==> config.mk <==
export PLATFORM = ihp-sg13g2
export DESIGN_NAME = rst_gen
export DESIGN_NICKNAME = d
export VERILOG_FILES = /design/src/rtl/rst_gen.sv
export SDC_FILE = /design/constraint.sdc
export NUM_CORES = 1
export LEC_CHECK = 0
export ABC_AREA = 1
export ABC_CLOCK_PERIOD_IN_PS = 3000
export BUFFER_PORTS_ARGS = -buffer_cell sg13g2_buf_4
export CAP_MARGIN = 20
export CORE_MARGIN = 25
export CORE_UTILIZATION = 65
export CTS_BUF_LIST = sg13g2_buf_4
export DETAILED_ROUTE_END_ITERATION = 8
export PLACE_DENSITY = 0.88
export SETUP_SLACK_MARGIN = 0.2
export SLEW_MARGIN = 5
export SYNTH_ARGS = -nofsm -noshare
export SYNTH_HDL_FRONTEND = slang
export SYNTH_SLANG_ARGS = --single-unit
==> constraint.sdc <==
create_clock -name clk -period 3 [get_ports clk]
set_input_delay 0.6 -clock clk [delete_from_list [all_inputs] [get_ports clk]]
set_output_delay 0.6 -clock clk [all_outputs]
set_load 0.1 [all_outputs]
==> src/rtl/rst_gen.sv <==
// Board reset generator: merges power-on, debounced button, software request and optional
// watchdog into one stretched active-low reset, and records the cause. Watchdog: RST_GEN_WDT_EN.
module rst_gen #(
  parameter int DEB_CYCLES  = 16,
  parameter int HOLD_CYCLES = 32,
  parameter int WDT_CYCLES  = 1024,
  parameter int CNT_W       = 16
) (
  input  logic       clk,
  input  logic       rst_n,
  input  logic       btn_n,
  input  logic       swrst_req,
  input  logic       wdt_kick,
  output logic       swrst_ack,
  output logic       rstout_n,
  output logic [1:0] rst_cause
);

  typedef enum logic {
    HOLD = 1'b0,
    RUN  = 1'b1
  } state_t;

  localparam logic [1:0] CAUSE_POR = 2'b00;
  localparam logic [1:0] CAUSE_BTN = 2'b01;
  localparam logic [1:0] CAUSE_SW  = 2'b10;
  localparam logic [1:0] CAUSE_WDT = 2'b11;

  localparam logic [CNT_W-1:0] ONE       = CNT_W'(1);
  localparam logic [CNT_W-1:0] DEB_MAX   = CNT_W'(DEB_CYCLES);
  localparam logic [CNT_W-1:0] HOLD_LAST = CNT_W'(HOLD_CYCLES - 1);
  localparam logic [CNT_W-1:0] WDT_LAST  = CNT_W'(WDT_CYCLES - 1);

  state_t           state, state_nxt;
  logic [CNT_W-1:0] hold_cnt, hold_nxt;
  logic [CNT_W-1:0] deb_cnt;
  logic [1:0]       cause_nxt;
  logic             ack_nxt;
  logic             btn_meta, btn_sync;
  logic             btn_pressed;
  logic             wdt_expire;

  // Button synchronizer idles released so reset never looks like a press.
  always_ff @(posedge clk or negedge rst_n) begin
    if (!rst_n) begin
      btn_meta <= 1'b1;
      btn_sync <= 1'b1;
    end else begin
      btn_meta <= btn_n;
      btn_sync <= btn_meta;
    end
  end

  always_ff @(posedge clk or negedge rst_n) begin
    if (!rst_n) begin
      deb_cnt <= '0;
    end else if (btn_sync) begin
      deb_cnt <= '0;
    end else if (deb_cnt != DEB_MAX) begin
      deb_cnt <= deb_cnt + ONE;
    end
  end

  assign btn_pressed = (deb_cnt == DEB_MAX);

`ifdef RST_GEN_WDT_EN
  logic [CNT_W-1:0] wdt_cnt;

  // A kick in the expiry cycle wins over the timeout.
  assign wdt_expire = (state == RUN) && (wdt_cnt == WDT_LAST) && !wdt_kick;

  always_ff @(posedge clk or negedge rst_n) begin
    if (!rst_n) begin
      wdt_cnt <= '0;
    end else if ((state != RUN) || (state_nxt != RUN) || wdt_kick) begin
      wdt_cnt <= '0;
    end else begin
      wdt_cnt <= wdt_cnt + ONE;
    end
  end
`else
  logic unused_wdt;

  assign wdt_expire = 1'b0;
  assign unused_wdt = ^{wdt_kick, WDT_LAST};
`endif

  always_comb begin
    state_nxt = state;
    hold_nxt  = hold_cnt;
    cause_nxt = rst_cause;
    ack_nxt   = 1'b0;
    case (state)
      HOLD: begin
        if (hold_cnt != HOLD_LAST) begin
          hold_nxt = hold_cnt + ONE;
        end else if (!btn_pressed) begin
          state_nxt = RUN;
        end
      end
      RUN: begin
        hold_nxt = '0;
        // Priority button > watchdog > software; losers are simply dropped.
        if (btn_pressed) begin
          state_nxt = HOLD;
          cause_nxt = CAUSE_BTN;
        end else if (wdt_expire) begin
          state_nxt = HOLD;
          cause_nxt = CAUSE_WDT;
        end else if (swrst_req) begin
          state_nxt = HOLD;
          cause_nxt = CAUSE_SW;
          ack_nxt   = 1'b1;
        end
      end
      default: state_nxt = HOLD;
    endcase
  end

  always_ff @(posedge clk or negedge rst_n) begin
    if (!rst_n) begin
      state     <= HOLD;
      hold_cnt  <= '0;
      rstout_n  <= 1'b0;
      swrst_ack <= 1'b0;
      rst_cause <= CAUSE_POR;
    end else begin
      state     <= state_nxt;
      hold_cnt  <= hold_nxt;
      rstout_n  <= (state_nxt == RUN);
      swrst_ack <= ack_nxt;
      rst_cause <= cause_nxt;
    end
  end

endmodule

==> ihp-sg13g2_excerpts/config.mk <==
# Excerpt of ihp-sg13g2/config.mk
# The design's config.mk overrides what is set with ?=.
export DONT_USE_CELLS += \
sg13g2_lgcp_1 \
sg13g2_sighold \
sg13g2_slgcp_1 \
sg13g2_dfrbp_2
export IO_PLACER_V ?= Metal2
export IO_PLACER_H ?= Metal3
export CORE_MARGIN ?= 17.5
export PLACE_DENSITY ?= 0.65
export MIN_ROUTING_LAYER    ?= Metal2
export MAX_ROUTING_LAYER    ?= Metal5
==> ihp-sg13g2_excerpts/tech.lef <==
# Excerpt of ihp-sg13g2/lef/sg13g2_tech.lef
LAYER Metal1
  TYPE ROUTING ;
  DIRECTION HORIZONTAL ;
  PITCH 0.42 ;
  WIDTH 0.16 ;
END Metal1
LAYER Metal2
  TYPE ROUTING ;
  DIRECTION VERTICAL ;
  PITCH 0.48 ;
  WIDTH 0.20 ;
END Metal2
LAYER Metal3
  TYPE ROUTING ;
  DIRECTION HORIZONTAL ;
  PITCH 0.42 ;
  WIDTH 0.20 ;
END Metal3
LAYER Metal4
  TYPE ROUTING ;
  DIRECTION VERTICAL ;
  PITCH 0.48 ;
  WIDTH 0.20 ;
END Metal4
LAYER Metal5
  TYPE ROUTING ;
  DIRECTION HORIZONTAL ;
  PITCH 0.42 ;
  WIDTH 0.20 ;
END Metal5
# Excerpt of ihp-sg13g2/lef/sg13g2_stdcell.lef
SITE CoreSite
  CLASS CORE ;
  SIZE 0.48 BY 3.78 ;
END CoreSite
==> ihp-sg13g2_excerpts/setRC.tcl <==
# Excerpt of ihp-sg13g2/setRC.tcl
# kohm/um and pF/um, for estimates until the routed wires are extracted.
set_layer_rc -layer Metal2 -resistance 2.53519E-03 -capacitance 1.69121E-04
set_layer_rc -layer Metal3 -resistance 1.54329E-03 -capacitance 1.82832E-04
set_layer_rc -layer Metal4 -resistance 6.31424E-04 -capacitance 1.66454E-04
set_layer_rc -layer Metal5 -resistance 6.84051E-04 -capacitance 8.57431E-05
set_wire_rc -signal -resistance 2.07259E-03 -capacitance 1.73072E-04
set_wire_rc -clock -resistance 2.48603E-03 -capacitance 1.44812E-04
==> ihp-sg13g2_excerpts/cells.lib <==
/* An excerpt, not the whole library; the values are those that the flow read. It holds, for a
   selection of cell families, the type with the most instances after synthesis of run 1. It also
   covers part of the worst setup path after layout of run 1. Delay tables are given for some arcs
   of that path, cut to the rows and columns near its slews and loads. Further tables are examples,
   with their first few index points only. Other cells, attributes and tables are omitted. */
/* ihp-sg13g2/lib/sg13g2_stdcell_typ_1p20V_25C.lib */
library (sg13g2_stdcell_typ_1p20V_25C) {
  delay_model : table_lookup;
  capacitive_load_unit (1,pf);
  leakage_power_unit : "1pW";
  time_unit : "1ns";
  voltage_unit : "1V";
  input_threshold_pct_fall : 50;
  input_threshold_pct_rise : 50;
  nom_temperature : 25;
  nom_voltage : 1.2;
  output_threshold_pct_fall : 50;
  output_threshold_pct_rise : 50;
  slew_lower_threshold_pct_fall : 20;
  slew_lower_threshold_pct_rise : 20;
  slew_upper_threshold_pct_fall : 80;
  slew_upper_threshold_pct_rise : 80;
  operating_conditions (sg13g2_stdcell_typ_1p20V_25C) {
    process : 1;
    temperature : 25;
    voltage : 1.2;
  }
  power_lut_template (POWER_7x7ds1) {
    variable_1 : input_transition_time;
    variable_2 : total_output_net_capacitance;
  }
  lu_table_template (TIMING_DELAY_7x7ds1) {
    variable_1 : input_net_transition;
    variable_2 : total_output_net_capacitance;
  }
  power_lut_template (passive_POWER_7x1ds1) {
    variable_1 : input_transition_time;
  }
  cell (sg13g2_dfrbpq_1) {
    area : 48.9888;
    cell_leakage_power : 510.516;
    pin (Q) {
      direction : "output";
      function : "IQ";
      timing () {
        related_pin : "CLK";
        timing_sense : non_unate;
        timing_type : rising_edge;
        cell_rise (TIMING_DELAY_7x7ds1) {
          index_1 ("0.0186, 0.0966, 0.174");
          index_2 ("0.001, 0.0234, 0.039");
          values ( \
            "0.156312, 0.221556, 0.264872", \
            "0.193883, 0.259702, 0.303134", \
            "0.219552, 0.28525, 0.328671" \
          );
        }
      }
    }
    pin (CLK) {
      direction : "input";
      capacitance : 0.00276968;
      internal_power () {
        rise_power (passive_POWER_7x1ds1) {
          index_1 ("0.0186, 0.0966, 0.174");
          values ( \
            "0.0110468, 0.0106605, 0.0106869" \
          );
        }
      }
    }
    pin (D) {
      direction : "input";
      capacitance : 0.00141962;
    }
    pin (RESET_B) {
      direction : "input";
      capacitance : 0.00508666;
    }
    ff (IQ,IQN) {
      clear : "RESET_B'";
      clocked_on : "CLK";
      next_state : "D";
    }
  }
  cell (sg13g2_inv_1) {
    area : 5.4432;
    cell_leakage_power : 63.0032;
    pin (Y) {
      direction : "output";
      function : "!(A)";
    }
    pin (A) {
      direction : "input";
      capacitance : 0.00286745;
    }
  }
  cell (sg13g2_nand3_1) {
    area : 9.072;
    pin (Y) {
      direction : "output";
      function : "!(A*B*C)";
      timing () {
        related_pin : "A";
        timing_sense : negative_unate;
        timing_type : combinational;
        cell_fall (TIMING_DELAY_7x7ds1) {
          index_1 ("0.0186, 0.0966, 0.174, 0.3294");
          index_2 ("0.001, 0.0234");
          values ( \
            "0.0439296, 0.180243", \
            "0.0694206, 0.217081", \
            "0.0856332, 0.252329", \
            "0.108146, 0.311207" \
          );
        }
      }
    }
    pin (A) {
      direction : "input";
      capacitance : 0.00287977;
    }
    pin (B) {
      direction : "input";
      capacitance : 0.00300949;
    }
    pin (C) {
      direction : "input";
      capacitance : 0.00297917;
    }
  }
  cell (sg13g2_nand4_1) {
    area : 10.8864;
    pin (Y) {
      direction : "output";
      function : "!(A*B*C*D)";
      timing () {
        related_pin : "A";
        timing_sense : negative_unate;
        timing_type : combinational;
        cell_fall (TIMING_DELAY_7x7ds1) {
          index_1 ("0.0966, 0.174");
          index_2 ("0.001, 0.0234");
          values ( \
            "0.0832838, 0.269501", \
            "0.101703, 0.302745" \
          );
        }
      }
    }
    pin (A) {
      direction : "input";
      capacitance : 0.00287103;
    }
    pin (B) {
      direction : "input";
      capacitance : 0.00301034;
    }
    pin (C) {
      direction : "input";
      capacitance : 0.00302907;
    }
    pin (D) {
      direction : "input";
      capacitance : 0.00299934;
    }
  }
  cell (sg13g2_nor2_1) {
    area : 7.2576;
    cell_leakage_power : 82.9235;
    pin (Y) {
      direction : "output";
      function : "!(A+B)";
      internal_power () {
        related_pin : "B";
        rise_power (POWER_7x7ds1) {
          index_1 ("0.0186, 0.0966, 0.174");
          index_2 ("0.001, 0.0234");
          values ( \
            "0.00214703, 0.00254861", \
            "0.00206685, 0.00230515", \
            "0.00221496, 0.00228389" \
          );
        }
      }
    }
    pin (A) {
      direction : "input";
      capacitance : 0.00304068;
    }
    pin (B) {
      direction : "input";
      capacitance : 0.00291906;
    }
  }
  cell (sg13g2_nor2b_2) {
    area : 12.7008;
    pin (Y) {
      direction : "output";
      function : "!(A+!B_N)";
      timing () {
        related_pin : "A";
        timing_sense : negative_unate;
        timing_type : combinational;
        cell_rise (TIMING_DELAY_7x7ds1) {
          index_1 ("0.0966, 0.174");
          index_2 ("0.001, 0.0468");
          values ( \
            "0.0513053, 0.202243", \
            "0.0617032, 0.235822" \
          );
        }
      }
    }
    pin (A) {
      direction : "input";
      capacitance : 0.00567165;
    }
    pin (B_N) {
      direction : "input";
      capacitance : 0.00268047;
    }
  }
}
* Cells and area after synthesis of run 1, for the excerpt's cell types
** Cells by type
- dfrbpq_1 :: number 38, area of all instances 1861.6 um2
- inv_1 :: number 34, area of all instances 185.1 um2
- nor2_1 :: number 33, area of all instances 239.5 um2
- nand3_1 :: number 9, area of all instances 81.6 um2
- nor2b_2 :: number 2, area of all instances 25.4 um2
- nand4_1 :: number 1, area of all instances 10.9 um2
- types not in the excerpt (16) :: number 77, area of all instances 736.6 um2
- total :: number 194, area of all instances 3140.7 um2

* Cell delays on the worst setup path of the routed design of run 1
With extracted wires. A load is pins plus wire; the timer also models wire resistance, so a delay can differ from the table's value at that load.
** Launch
- Path type :: reg-to-reg
- Clock arrival at the launching flip-flop :: 0.2168 ns
** Arc by arc
- dfrbpq_1 :: arc CLK->Q, edge in and out rise->rise, input wire delay 0.0000 ns, input transition 0.0397 ns, output load 0.0171 pF, cell delay 0.2132 ns, arrival at the output 0.4300 ns
- nand3_1 :: arc C->Y, edge in and out rise->fall, input wire delay 0.0003 ns, input transition 0.0773 ns, output load 0.0097 pF, cell delay 0.1308 ns, arrival at the output 0.5611 ns
- nor2b_2 :: arc A->Y, edge in and out fall->rise, input wire delay 0.0001 ns, input transition 0.1064 ns, output load 0.0176 pF, cell delay 0.1085 ns, arrival at the output 0.6697 ns
- nand4_1 :: arc A->Y, edge in and out rise->fall, input wire delay 0.0002 ns, input transition 0.0989 ns, output load 0.0133 pF, cell delay 0.1865 ns, arrival at the output 0.8564 ns
- nor3_2 :: arc C->Y, edge in and out fall->rise, input wire delay 0.0002 ns, input transition 0.1802 ns, output load 0.0203 pF, cell delay 0.1819 ns, arrival at the output 1.0385 ns
- nand3_1 :: arc A->Y, edge in and out rise->fall, input wire delay 0.0003 ns, input transition 0.1733 ns, output load 0.0174 pF, cell delay 0.2078 ns, arrival at the output 1.2465 ns
- nor3_2 :: arc C->Y, edge in and out fall->rise, input wire delay 0.0001 ns, input transition 0.1819 ns, output load 0.0229 pF, cell delay 0.1956 ns, arrival at the output 1.4422 ns
- nand2_2 :: arc A->Y, edge in and out rise->fall, input wire delay 0.0002 ns, input transition 0.1886 ns, output load 0.0122 pF, cell delay 0.0984 ns, arrival at the output 1.5408 ns
- nand2_1 :: arc A->Y, edge in and out fall->rise, input wire delay 0.0002 ns, input transition 0.0727 ns, output load 0.0077 pF, cell delay 0.0610 ns, arrival at the output 1.6020 ns
- nor2b_1 :: arc B_N->Y, edge in and out rise->rise, input wire delay 0.0001 ns, input transition 0.0495 ns, output load 0.0023 pF, cell delay 0.0926 ns, arrival at the output 1.6947 ns
** End of the path
- Arrival time :: 1.6947 ns
- Required time :: 3.0993 ns
- Slack :: 1.4046 ns

==> results of run 1 <==
==> sequential cells by signal, summed over array words and instances, names as in the netlist <==
name,cells
deb_cnt,16
hold_cnt,16
btn_sync,1
swrst_ack,1
rst_cause,2
btn_meta,1
state,1
==> cells by family (layout without fill, tap and decap cells) <==
logic type / after synthesis / count (layout) / synth area share, %
buffers and inverters: 38 / 61 / 6.82
AO/OA/AOI/OAI: 14 / 14 / 4.16
flip-flops: 38 / 38 / 59.3
AND/OR/NAND/NOR: 104 / 104 / 29.8
==> layout make-up <==
cell class	count	area (um2)
fillers	190	1250
inverters	36	200
clock inverters	2	10.9
clock buffers	9	131
repair buffers	14	152
flip-flops and latches	38	1860
multi-input cells	118	1070
==> report_power, final <==
group	switching [uW]	total (uW)	internal, uW
logic	93.6	144	50.7
registers	27.1	790	763
clock network	109	220	112
total	229	1150	926
==> stage by stage <==
step	worst slack, ps	total power [uW]	utilization [%]	instance area [um2]	instances
after detailed placement	1470	941	70.2	3280	206
after floorplan	1700	899	-	3140	194
final	1400	1150	73.2	3420	217
after global routing	1250	1200	73.2	3420	217
after global placement	1530	935	70.2	3280	206
after CTS	1410	1160	73.2	3420	217
==> worst max-delay path, cell delays in order (launching register included) <==
cell and delay (ps):
dfrbpq_1 210, nand3_1 130, nor2b_2 110, nand4_1 190, nor3_2 180, nand3_1 210, nor3_2 200, nand2_2 100
nand2_1 60, nor2b_1 90
==> worst max-delay path by stage <==
stage | endpoint | slack (ps) | cells after the start
2_1_floorplan | hold_cnt[14] | 1700 | 10
3_3_place_gp | hold_cnt[13] | 1530 | 4
3_5_place_dp | deb_cnt[14] | 1470 | 9
4_1_cts | deb_cnt[15] | 1410 | 9
5_1_grt | deb_cnt[15] | 1250 | 9
6_report | deb_cnt[15] | 1400 | 9
==> cells in the mapped netlist <==
library cell,count,area share [%]
nor3_1,22,6.4
nor2b_2,2,0.81
nand2b_1,1,0.29
buf_1,2,0.46
and2_1,2,0.58
a21oi_1,4,1.2
nor2b_1,3,0.87
o21ai_1,9,2.6
nor2_1,33,7.6
a21o_1,1,0.40
nor4_1,5,1.7
nand3b_1,1,0.40
nor2_2,2,0.69
nand3_1,9,2.6
nand4_1,1,0.35
dfrbpq_1,38,59
inv_2,2,0.46
nand2_2,2,0.69
nor4_2,1,0.69
nand2_1,15,3.5
nor3_2,5,2.6
inv_1,34,5.9
==> per-layer routing <==
| metal | GRT usage [%] | vias up | share of wire, % |
|---|---|---|---|
| Metal2 | 13.3 | 612 | 54 |
| Metal5 | 0 | - | 0 |
| Metal4 | 0.300 | 0 | 6.6 |
| Metal3 | 6.41 | 48 | 40 |
| Metal1 | - | 700 | - |
==> flow_summary.json, run 1 <==
{
  "grt_pass1_wl_um": 7530,
  "power.density_nw_per_um2": 338,
  "tightest_slew_ps": 221,
  "irDropWorstVdd_mv": 3.18,
  "min-delay-start": "btn_meta",
  "grt_pass1_vias": 1309,
  "cts_tree": "built",
  "skew_ps": 4.16,
  "yosysSeqAreaShare_pct": 59.3,
  "die_h_um": 120,
  "first_iter_violations": 95,
  "wl_metal3_um": 1750,
  "timing.max_cap.violations": 0,
  "antenna_cells": 0,
  "crit_arrival_ps": 1690,
  "syn_nets": 199,
  "nNetsFinal": 222,
  "vias": 1360,
  "fp.dieArea_um2": 14300,
  "start_util_pct": 67.2,
  "coreArea_um2": 4670,
  "drcViolationCount": 0,
  "grt_max_degree": 9,
  "routed_wl_um": 4420,
  "max_freq_mhz": 627,
  "holdWs_ps": 201,
  "post-cts-setup-buffers": 0,
  "nWellTaps": 0,
  "final_cell_mix": "dfrbpq_1 (38), inv_1 (36), nor2_1 (33)",
  "end_kind": "flip-flop",
  "metal4_wirelength_um": 290,
  "clk_transition_reported_paths_ps": 40,
  "final_hold_viol_count": 0,
  "post_drt_wl_per_cell_um": 20.4,
  "metal2_length_um": 2380,
  "viasPerCell": 6.27,
  "startpoint": "deb_cnt[2]",
  "holdPathEnd": "btn_sync",
  "area_growth_pct": 8.90,
  "place_hpwl_um": 3380,
  "io_pins": 9,
  "place_congestion": 0.470,
  "ys_warn_count": 1,
  "die_w_um": 120,
  "cp_max_fo": 5,
  "period_share_pct": 53.2,
  "status": "completed",
  "reg2reg_from": "deb_cnt[2]",
  "drv_fanout": 0,
  "final_common_cell": "dfrbpq_1",
  "hold_depth": 0,
  "postSynthCellCount": 194,
  "r2r_cells": 9,
  "post_cts_resized": 0,
  "htree_levels": 3,
  "num_rows": 18,
  "r2r-end": "deb_cnt[15]",
  "numClockSinks": 38,
  "leakage_uw": 0.0989,
  "holdBufCountCts": 0,
  "drt_pre_antenna_iters": 4,
  "max-slew-margin-rel_pct": 91.2,
  "grt-ovfl-total": 0,
  "synth.avg_cell_area_um2": 16.2,
  "setup_viol": 0,
  "hp-class": "reg -> reg",
  "antenna_found_initial": 0,
  "clk_latency_ps": 220,
  "ant_nets": 0,
  "netlist_area_um2": 3140,
  "root_buffer": "buf_4",
  "rsz0062_at_grt": "false",
  "io_buffers": 7,
  "slew_violations": 0,
  "cp.required_ps": 3100,
  "grt_util_all_layers_pct": 4.77,
  "fin_tns_setup_ps": 0,
  "r2r_slack_ps": 1400,
  "worst-setup-path-type": "reg -> reg",
  "synth_cell_type_count": 22,
  "cp-start-kind": "flip-flop",
  "cts_max_path_buffers": 2,
  "drive_gt1_share_pct": 13.8,
  "cts-buffers-inserted": 9,
  "ys_seq_elements": 38,
  "fin_crit_ps": 1600
}
No activity file was read; power rests on OpenSTA's default activity.
==> run 2, diff against run 1 <==
ABC_AREA = 0   (was 1)
ABC_CLOCK_PERIOD_IN_PS = 1500   (was 3000)
CORE_UTILIZATION = 61   (was 65)
PLACE_DENSITY = 0.82   (was 0.88)
clock period = 1.5 ns   (was 3 ns; I/O delays follow)
==> run 2 against run 1 <==
Effect of this change:
- clock skew rose by 0.51 ps
- count of clock-buffer cells in the layout stayed put
- sequential power increased by 100%
- critical path type unchanged
==> flow_summary.json, run 2 <==
{
  "skew_ps": 4.67,
  "postSynthCellCount": 181,
  "switching_power_uw": 485,
  "synth.avg_cell_area_um2": 18.8,
  "yosys-top-cells-area": "dfrbpq_1 (55%), xnor2_1 (7.7%), nor4_2 (6.4%)",
  "drcViolationCount": 0,
  "status": "completed",
  "numClockSinks": 38,
  "synth.most_common_cell": "dfrbpq_1",
  "rsz0062_at_grt": "false",
  "slew_violations": 0,
  "yosys-top-cells-count": "dfrbpq_1 (38), nor2_1 (28), xnor2_1 (18)",
  "cts-buffers-inserted": 9,
  "synth_compound_area_share_pct": 3.36,
  "ant_nets": 0,
  "netlist_area_um2": 3400,
  "syn_nets": 186,
  "yosysSeqAreaShare_pct": 54.7,
  "r2r_cells": 5,
  "synth_comb_area_leader": "simple AND/OR/NAND/NOR gates",
  "max-slew-margin-rel_pct": 89.4,
  "post_cts_resized": 0,
  "hp-class": "reg -> reg",
  "final_cell_mix": "dfrbpq_1 (38), nor2_1 (28), xnor2_1 (18)",
  "intPower_uw": 1860,
  "seq_power_share_pct": 68.5,
  "area_growth_pct": 7.47,
  "post_drt_wl_per_cell_um": 23.2,
  "cp-start-kind": "flip-flop",
  "grt_pass1_wl_um": 8250,
  "yosysTopAreaCell": "dfrbpq_1",
  "netSwitchingFraction_pct": 20.7,
  "viasPerCell": 6.62,
  "root_buffer": "buf_4",
  "grt_util_all_layers_pct": 4.60,
  "cp.required_ps": 1580,
  "r2r_slack_ps": 410,
  "r2r-end": "hold_cnt[15]",
  "io_buffers": 7,
  "fillCellCount": 244,
  "irDropWorstVdd_mv": 3.23,
  "synth_cell_type_count": 24,
  "holdPathEnd": "btn_sync",
  "coreArea_um2": 5310,
  "final_hold_viol_count": 0,
  "synth_xor_area_share_pct": 10.7,
  "die_h_um": 125,
  "reg2reg_from": "hold_cnt[3]",
  "cts_tree": "built",
  "combPwrFrac_pct": 12.8,
  "p_clk_share_pct": 18.7,
  "grt_max_degree": 9,
  "timing.max_cap.violations": 0,
  "grt_pass1_vias": 1376,
  "drt_pre_antenna_iters": 4,
  "max_freq_mhz": 922,
  "die_w_um": 125,
  "ys_warn_count": 1,
  "clk_latency_ps": 210,
  "nNetsFinal": 210,
  "clk_transition_reported_paths_ps": 40,
  "routed_wl_um": 4760,
  "end_kind": "flip-flop",
  "final_common_cell": "dfrbpq_1",
  "cts_max_path_buffers": 2,
  "power.density_nw_per_um2": 641,
  "fp.dieArea_um2": 15500,
  "tightest_slew_ps": 265,
  "holdBufCountCts": 0,
  "holdWs_ps": 196,
  "start_util_pct": 64.0,
  "drive_gt1_share_pct": 14.1,
  "antenna_found_initial": 0,
  "netlist.area_leader.share_pct": 54.7,
  "largest_registers": "deb_cnt (16), hold_cnt (16), rst_cause (2)",
  "cp_max_fo": 8,
  "synth-simple-area-share_pct": 27.1,
  "place_hpwl_um": 3540,
  "ys_seq_elements": 38,
  "place_congestion": 0.467,
  "worst-setup-path-type": "reg -> reg",
  "synthMuxAreaShare_pct": 0,
  "min-delay-start": "btn_meta",
  "htree_levels": 3,
  "antenna_cells": 0,
  "setup_viol": 0,
  "ys.flop_type": "dfrbpq_1",
  "drv_fanout": 0,
  "fin_tns_setup_ps": 0,
  "num_rows": 19,
  "crit_arrival_ps": 1170,
  "nWellTaps": 0,
  "leakage_uw": 0.121,
  "io_pins": 9,
  "first_iter_violations": 117,
  "hold_depth": 0,
  "vias": 1358,
  "period_share_pct": 72.3,
  "post-cts-setup-buffers": 0,
  "fin_crit_ps": 1090,
  "grt-ovfl-total": 0
}
-- run 2: changes by cell type in the layout (fill, tap and decap cells not counted), sizes merged, moves of 4 or more --
cell	before	now
nor4	6	17
buf	23	29
nor3	27	6
o21ai	9	5
xnor2	0	18
nor2b	5	0
nor2	35	28
nand4	1	8
inv	38	12
nand2	17	12
xor2	0	7
-- run 2: cells by family after synthesis --
logic type | Yosys count
and+or+nand+nor | 89
buffers and inverters | 17
DFF | 38
xor gates and xnor gates | 25
AOI/OAI and AO/OA | 12
-- run 2: worst max-delay path by stage --
stage                 from            to  slack, ps  depth (start not counted)
6_report       hold_cnt[3]  hold_cnt[15]        410                          5
2_1_floorplan        state   hold_cnt[5]        360                          5
4_1_cts         deb_cnt[0]   deb_cnt[14]        410                          5
3_3_place_gp    deb_cnt[0]   deb_cnt[15]        460                          5
3_5_place_dp    deb_cnt[0]   deb_cnt[14]        430                          5
5_1_grt         deb_cnt[0]   deb_cnt[14]        320                          5
-- run 2: cell type report --
| type | count | area (um2) | share of cell area [%] |
|---|---|---|---|
| inverters | 10 | 54.4 | 1.49 |
| repair buffers | 20 | 200 | 5.46 |
| clock inverters | 2 | 10.9 | 0.298 |
| flip-flops and latches | 38 | 1860 | 50.9 |
| multi-input cells | 126 | 1400 | 38.2 |
| clock buffers | 9 | 131 | 3.57 |
-- run 2: layer usage --
| layer | track usage (%) | vias up | wire length [um] |
|---|---|---|---|
| Metal5 | 0 | - | 0 |
| Metal4 | 0.119 | 0 | 264 |
| Metal3 | 6.08 | 41 | 1680 |
| Metal2 | 13.0 | 612 | 2820 |
| Metal1 | - | 705 | - |
-- run 2: power by group through the flow --
stage          sequential, uW  combinational, uW  clock (uW)
2_1_floorplan            1630                196           0
3_3_place_gp             1610                284           0
3_5_place_dp             1620                300           0
4_1_cts                  1600                300         449
5_1_grt                  1610                331         493
6_report                 1600                300         438
-- run 2: per-stage QoR --
stage	worst slack [ps]	utilization [%]	power, uW	cells	cell area [um2]
5_1_grt	320	68.8	2440	205	3650
4_1_cts	414	68.8	2350	205	3650
6_report	415	68.8	2340	205	3650
3_5_place_dp	432	66.2	1920	194	3510
2_1_floorplan	357	-	1830	181	3400
3_3_place_gp	458	66.2	1890	194	3510
-- run 2: worst max-delay path, cell delays in order (launching register included) --
cell and delay [ps]:
dfrbpq_1 220, nand4_1 150, buf_1 200, nor4_2 200, nand3_1 130, o21ai_1 60
==> run 3, diff against run 2 <==
ABC_AREA = 1   (was 0)
ABC_CLOCK_PERIOD_IN_PS = 900   (was 1500)
CORE_UTILIZATION = 55   (was 61)
PLACE_DENSITY = 0.79   (was 0.82)
clock period = 0.9 ns   (was 1.5 ns; I/O delays follow)
==> run 3 against run 2 <==
Effect of this change:
- the flow now finishes with violations (negative setup slack)
- final area rose by 26%
- via count rose by 45%
- maximum frequency fell by 28%
- critical path depth rose by 4
- final cell count rose by 54%
- clock power rose by 87%
- first-iteration DRC count rose by 18%
- highest routed layer is now Metal5
- sequential share of layout area fell by 10 points
- sequential power rose by 66%
- largest cell class unchanged
- setup slack got worse by 1000 ps
- wire length rose by 75%
- die area rose by 1.5%
==> flow_summary.json, run 3 (synthesis results as in run 1) <==
{
  "status": "finished, violations left",
  "violations": "negative setup slack",
  "seq_power_share_pct": 57.6,
  "holdBufCountCts": 0,
  "place_hpwl_um": 3820,
  "hp-class": "in -> reg",
  "antenna_found_initial": 0,
  "cp-start-kind": "flip-flop",
  "instances_no_fill": 316,
  "root_buffer": "buf_4",
  "drcViolationCount": 0,
  "timing.max_cap.violations": 0,
  "setup_viol": 35,
  "skew_ps": 5.72,
  "cp_max_fo": 5,
  "cp.depth": 9,
  "viasPerCell": 6.22,
  "antenna_cells": 0,
  "end_kind": "flip-flop",
  "critical_path.most_common_cell": "nand3_1",
  "cp.required_ps": 1010,
  "power.density_nw_per_um2": 1000,
  "grt_pass1_wl_um": 9960,
  "slew_violations": 0,
  "vias": 1967,
  "fin_crit_ps": 1510,
  "die_h_um": 126,
  "num_rows": 19,
  "crit_arrival_ps": 1620,
  "clk_latency_ps": 220,
  "die_w_um": 126,
  "post_drt_wl_per_cell_um": 26.4,
  "combPwrFrac_pct": 24.6,
  "start_util_pct": 58.4,
  "final_hold_viol_count": 0,
  "p_clk_share_pct": 17.8,
  "io_pins": 9,
  "drv_fanout": 0,
  "cts_max_path_buffers": 2,
  "fillCellCount": 148,
  "intPower_uw": 3450,
  "routed_wl_um": 8340,
  "max_freq_mhz": 662,
  "final_common_cell": "buf_1",
  "cts-buffers-inserted": 9,
  "leakage_uw": 0.0948,
  "grt_pass1_vias": 1725,
  "fp.dieArea_um2": 15800,
  "final_cell_mix": "buf_1 (82), dfrbpq_1 (31), inv_1 (28)",
  "htree_levels": 3,
  "path_buf_inv": 0,
  "area_growth_pct": 46.2,
  "place_congestion": 0.496,
  "drive_gt1_share_pct": 36.1,
  "crit_family": "simple AND/OR/NAND/NOR gates",
  "largest_registers": "deb_cnt (16), hold_cnt (16), rst_cause (2)",
  "r2r_cells": 9,
  "dpl_cell_area_um2": 3660,
  "nWellTaps": 0,
  "io_buffers": 7,
  "setup_ws_ps": -610,
  "switching_power_uw": 1160,
  "drt_pre_antenna_iters": 4,
  "rsz0062_at_grt": "true",
  "cts_tree": "built",
  "final_area_um2": 4590,
  "hold_depth": 2,
  "clk_transition_reported_paths_ps": 50,
  "period_share_pct": 168,
  "first_iter_violations": 138,
  "nNetsFinal": 316,
  "max_stage_delay_ps": 220,
  "worst-setup-path-type": "reg -> reg",
  "grt_util_all_layers_pct": 5.55,
  "netSwitchingFraction_pct": 25.2,
  "numClockSinks": 38,
  "coreArea_um2": 5380,
  "grt-ovfl-total": 0,
  "regArea_um2": 1870,
  "multiInputGateArea_um2": 1300,
  "grt_max_degree": 9,
  "cp_cell_sequence": "nand3_1 > nor2b_2 > nand4_1 > nor3_2 > nand3_1 > nor3_2 > nand3_1 > nand2_1 > nor2b_2",
  "tightest_slew_ps": 247,
  "ant_nets": 0,
  "irDropWorstVdd_mv": 7.86,
  "dp.cells": 252,
  "max-slew-margin-rel_pct": 90.1,
  "crit_slowest_cell": "nor3_2"
}
run 3: cell count changes in the layout (fill, tap and decap cells not counted), moves of 5 or more:
cell | previous run | this run
xnor2_1 | 18 | 0
inv_2 | 0 | 14
nor2_1 | 28 | 13
dfrbpq_2 | 0 | 7
nand4_1 | 8 | 1
nor4_2 | 10 | 3
dfrbpq_1 | 38 | 31
nor3_2 | 0 | 19
xor2_1 | 7 | 0
nor2_2 | 0 | 22
inv_1 | 12 | 28
buf_1 | 11 | 82
nand2_2 | 1 | 6
buf_2 | 2 | 17
run 3: worst reg2reg max path: stages, from the launching register on:
cell and delay [ps]:
dfrbpq_1 200, nand3_1 160, nor2b_2 90, nand4_1 170
nor3_2 160, nand3_1 160, nor3_2 220, nand3_1 140
nand2_1 70, nor2b_2 30
run 3: power groups by stage:
stage                     registers [uW]  logic, uW  clock network [uW]
after floorplan                     2710        304                   0
after global placement              2640        625                   0
after detailed placement            2640        662                   0
after CTS                           2630        955                 809
after global routing                2660       1200                 899
final                               2660       1140                 820
run 3: worst paths after layout:
kind,start,end,slack [ps]
max,deb_cnt[0],deb_cnt[15],-610
min,btn_n,btn_meta,70
max reg2reg,deb_cnt[0],deb_cnt[15],-610
min reg2reg,btn_meta,btn_sync,210
max in group asynchronous,rst_n,hold_cnt[3],450
min in group asynchronous,rst_n,deb_cnt[14],170
run 3: cell type report:
type	instances	share of cell area (%)
clock buffer	9	2.85
clock inverter	7	0.830
inverter	36	4.94
multi-input combinational	118	28.3
sequential	38	40.8
timing repair buffer	108	22.3
run 3: stage by stage:
step                hold slack [ps]  util [%]  setup TNS (ps)  worst slack [ps]  power, uW
finish                         69.5      85.4          -13400              -610       4610
detailed placement              199      68.0           -5430              -374       3310
global route                   49.9      85.4          -15670              -702       4760
CTS                            60.3      79.6           -7360              -386       4390
floorplan                       184         -           -4410              -395       3010
global placement                189      68.0           -4200              -319       3260
run 3: routing by layer:
metal   up-vias  routed length (um)  track usage [%]  part of all wire, %
Metal1      897                   -                -                    -
Metal2      901                4020             14.8                   48
Metal3      161                3240             7.96                   39
Metal4        8                1050            0.265                   13
Metal5        -                  35                0                 0.42
run 3: timing repair:
action	CTS	global route
pin swaps	12	19
endpoints found under the setup margin	37	39
gates resized for setup	47	37
setup buffers	32	16
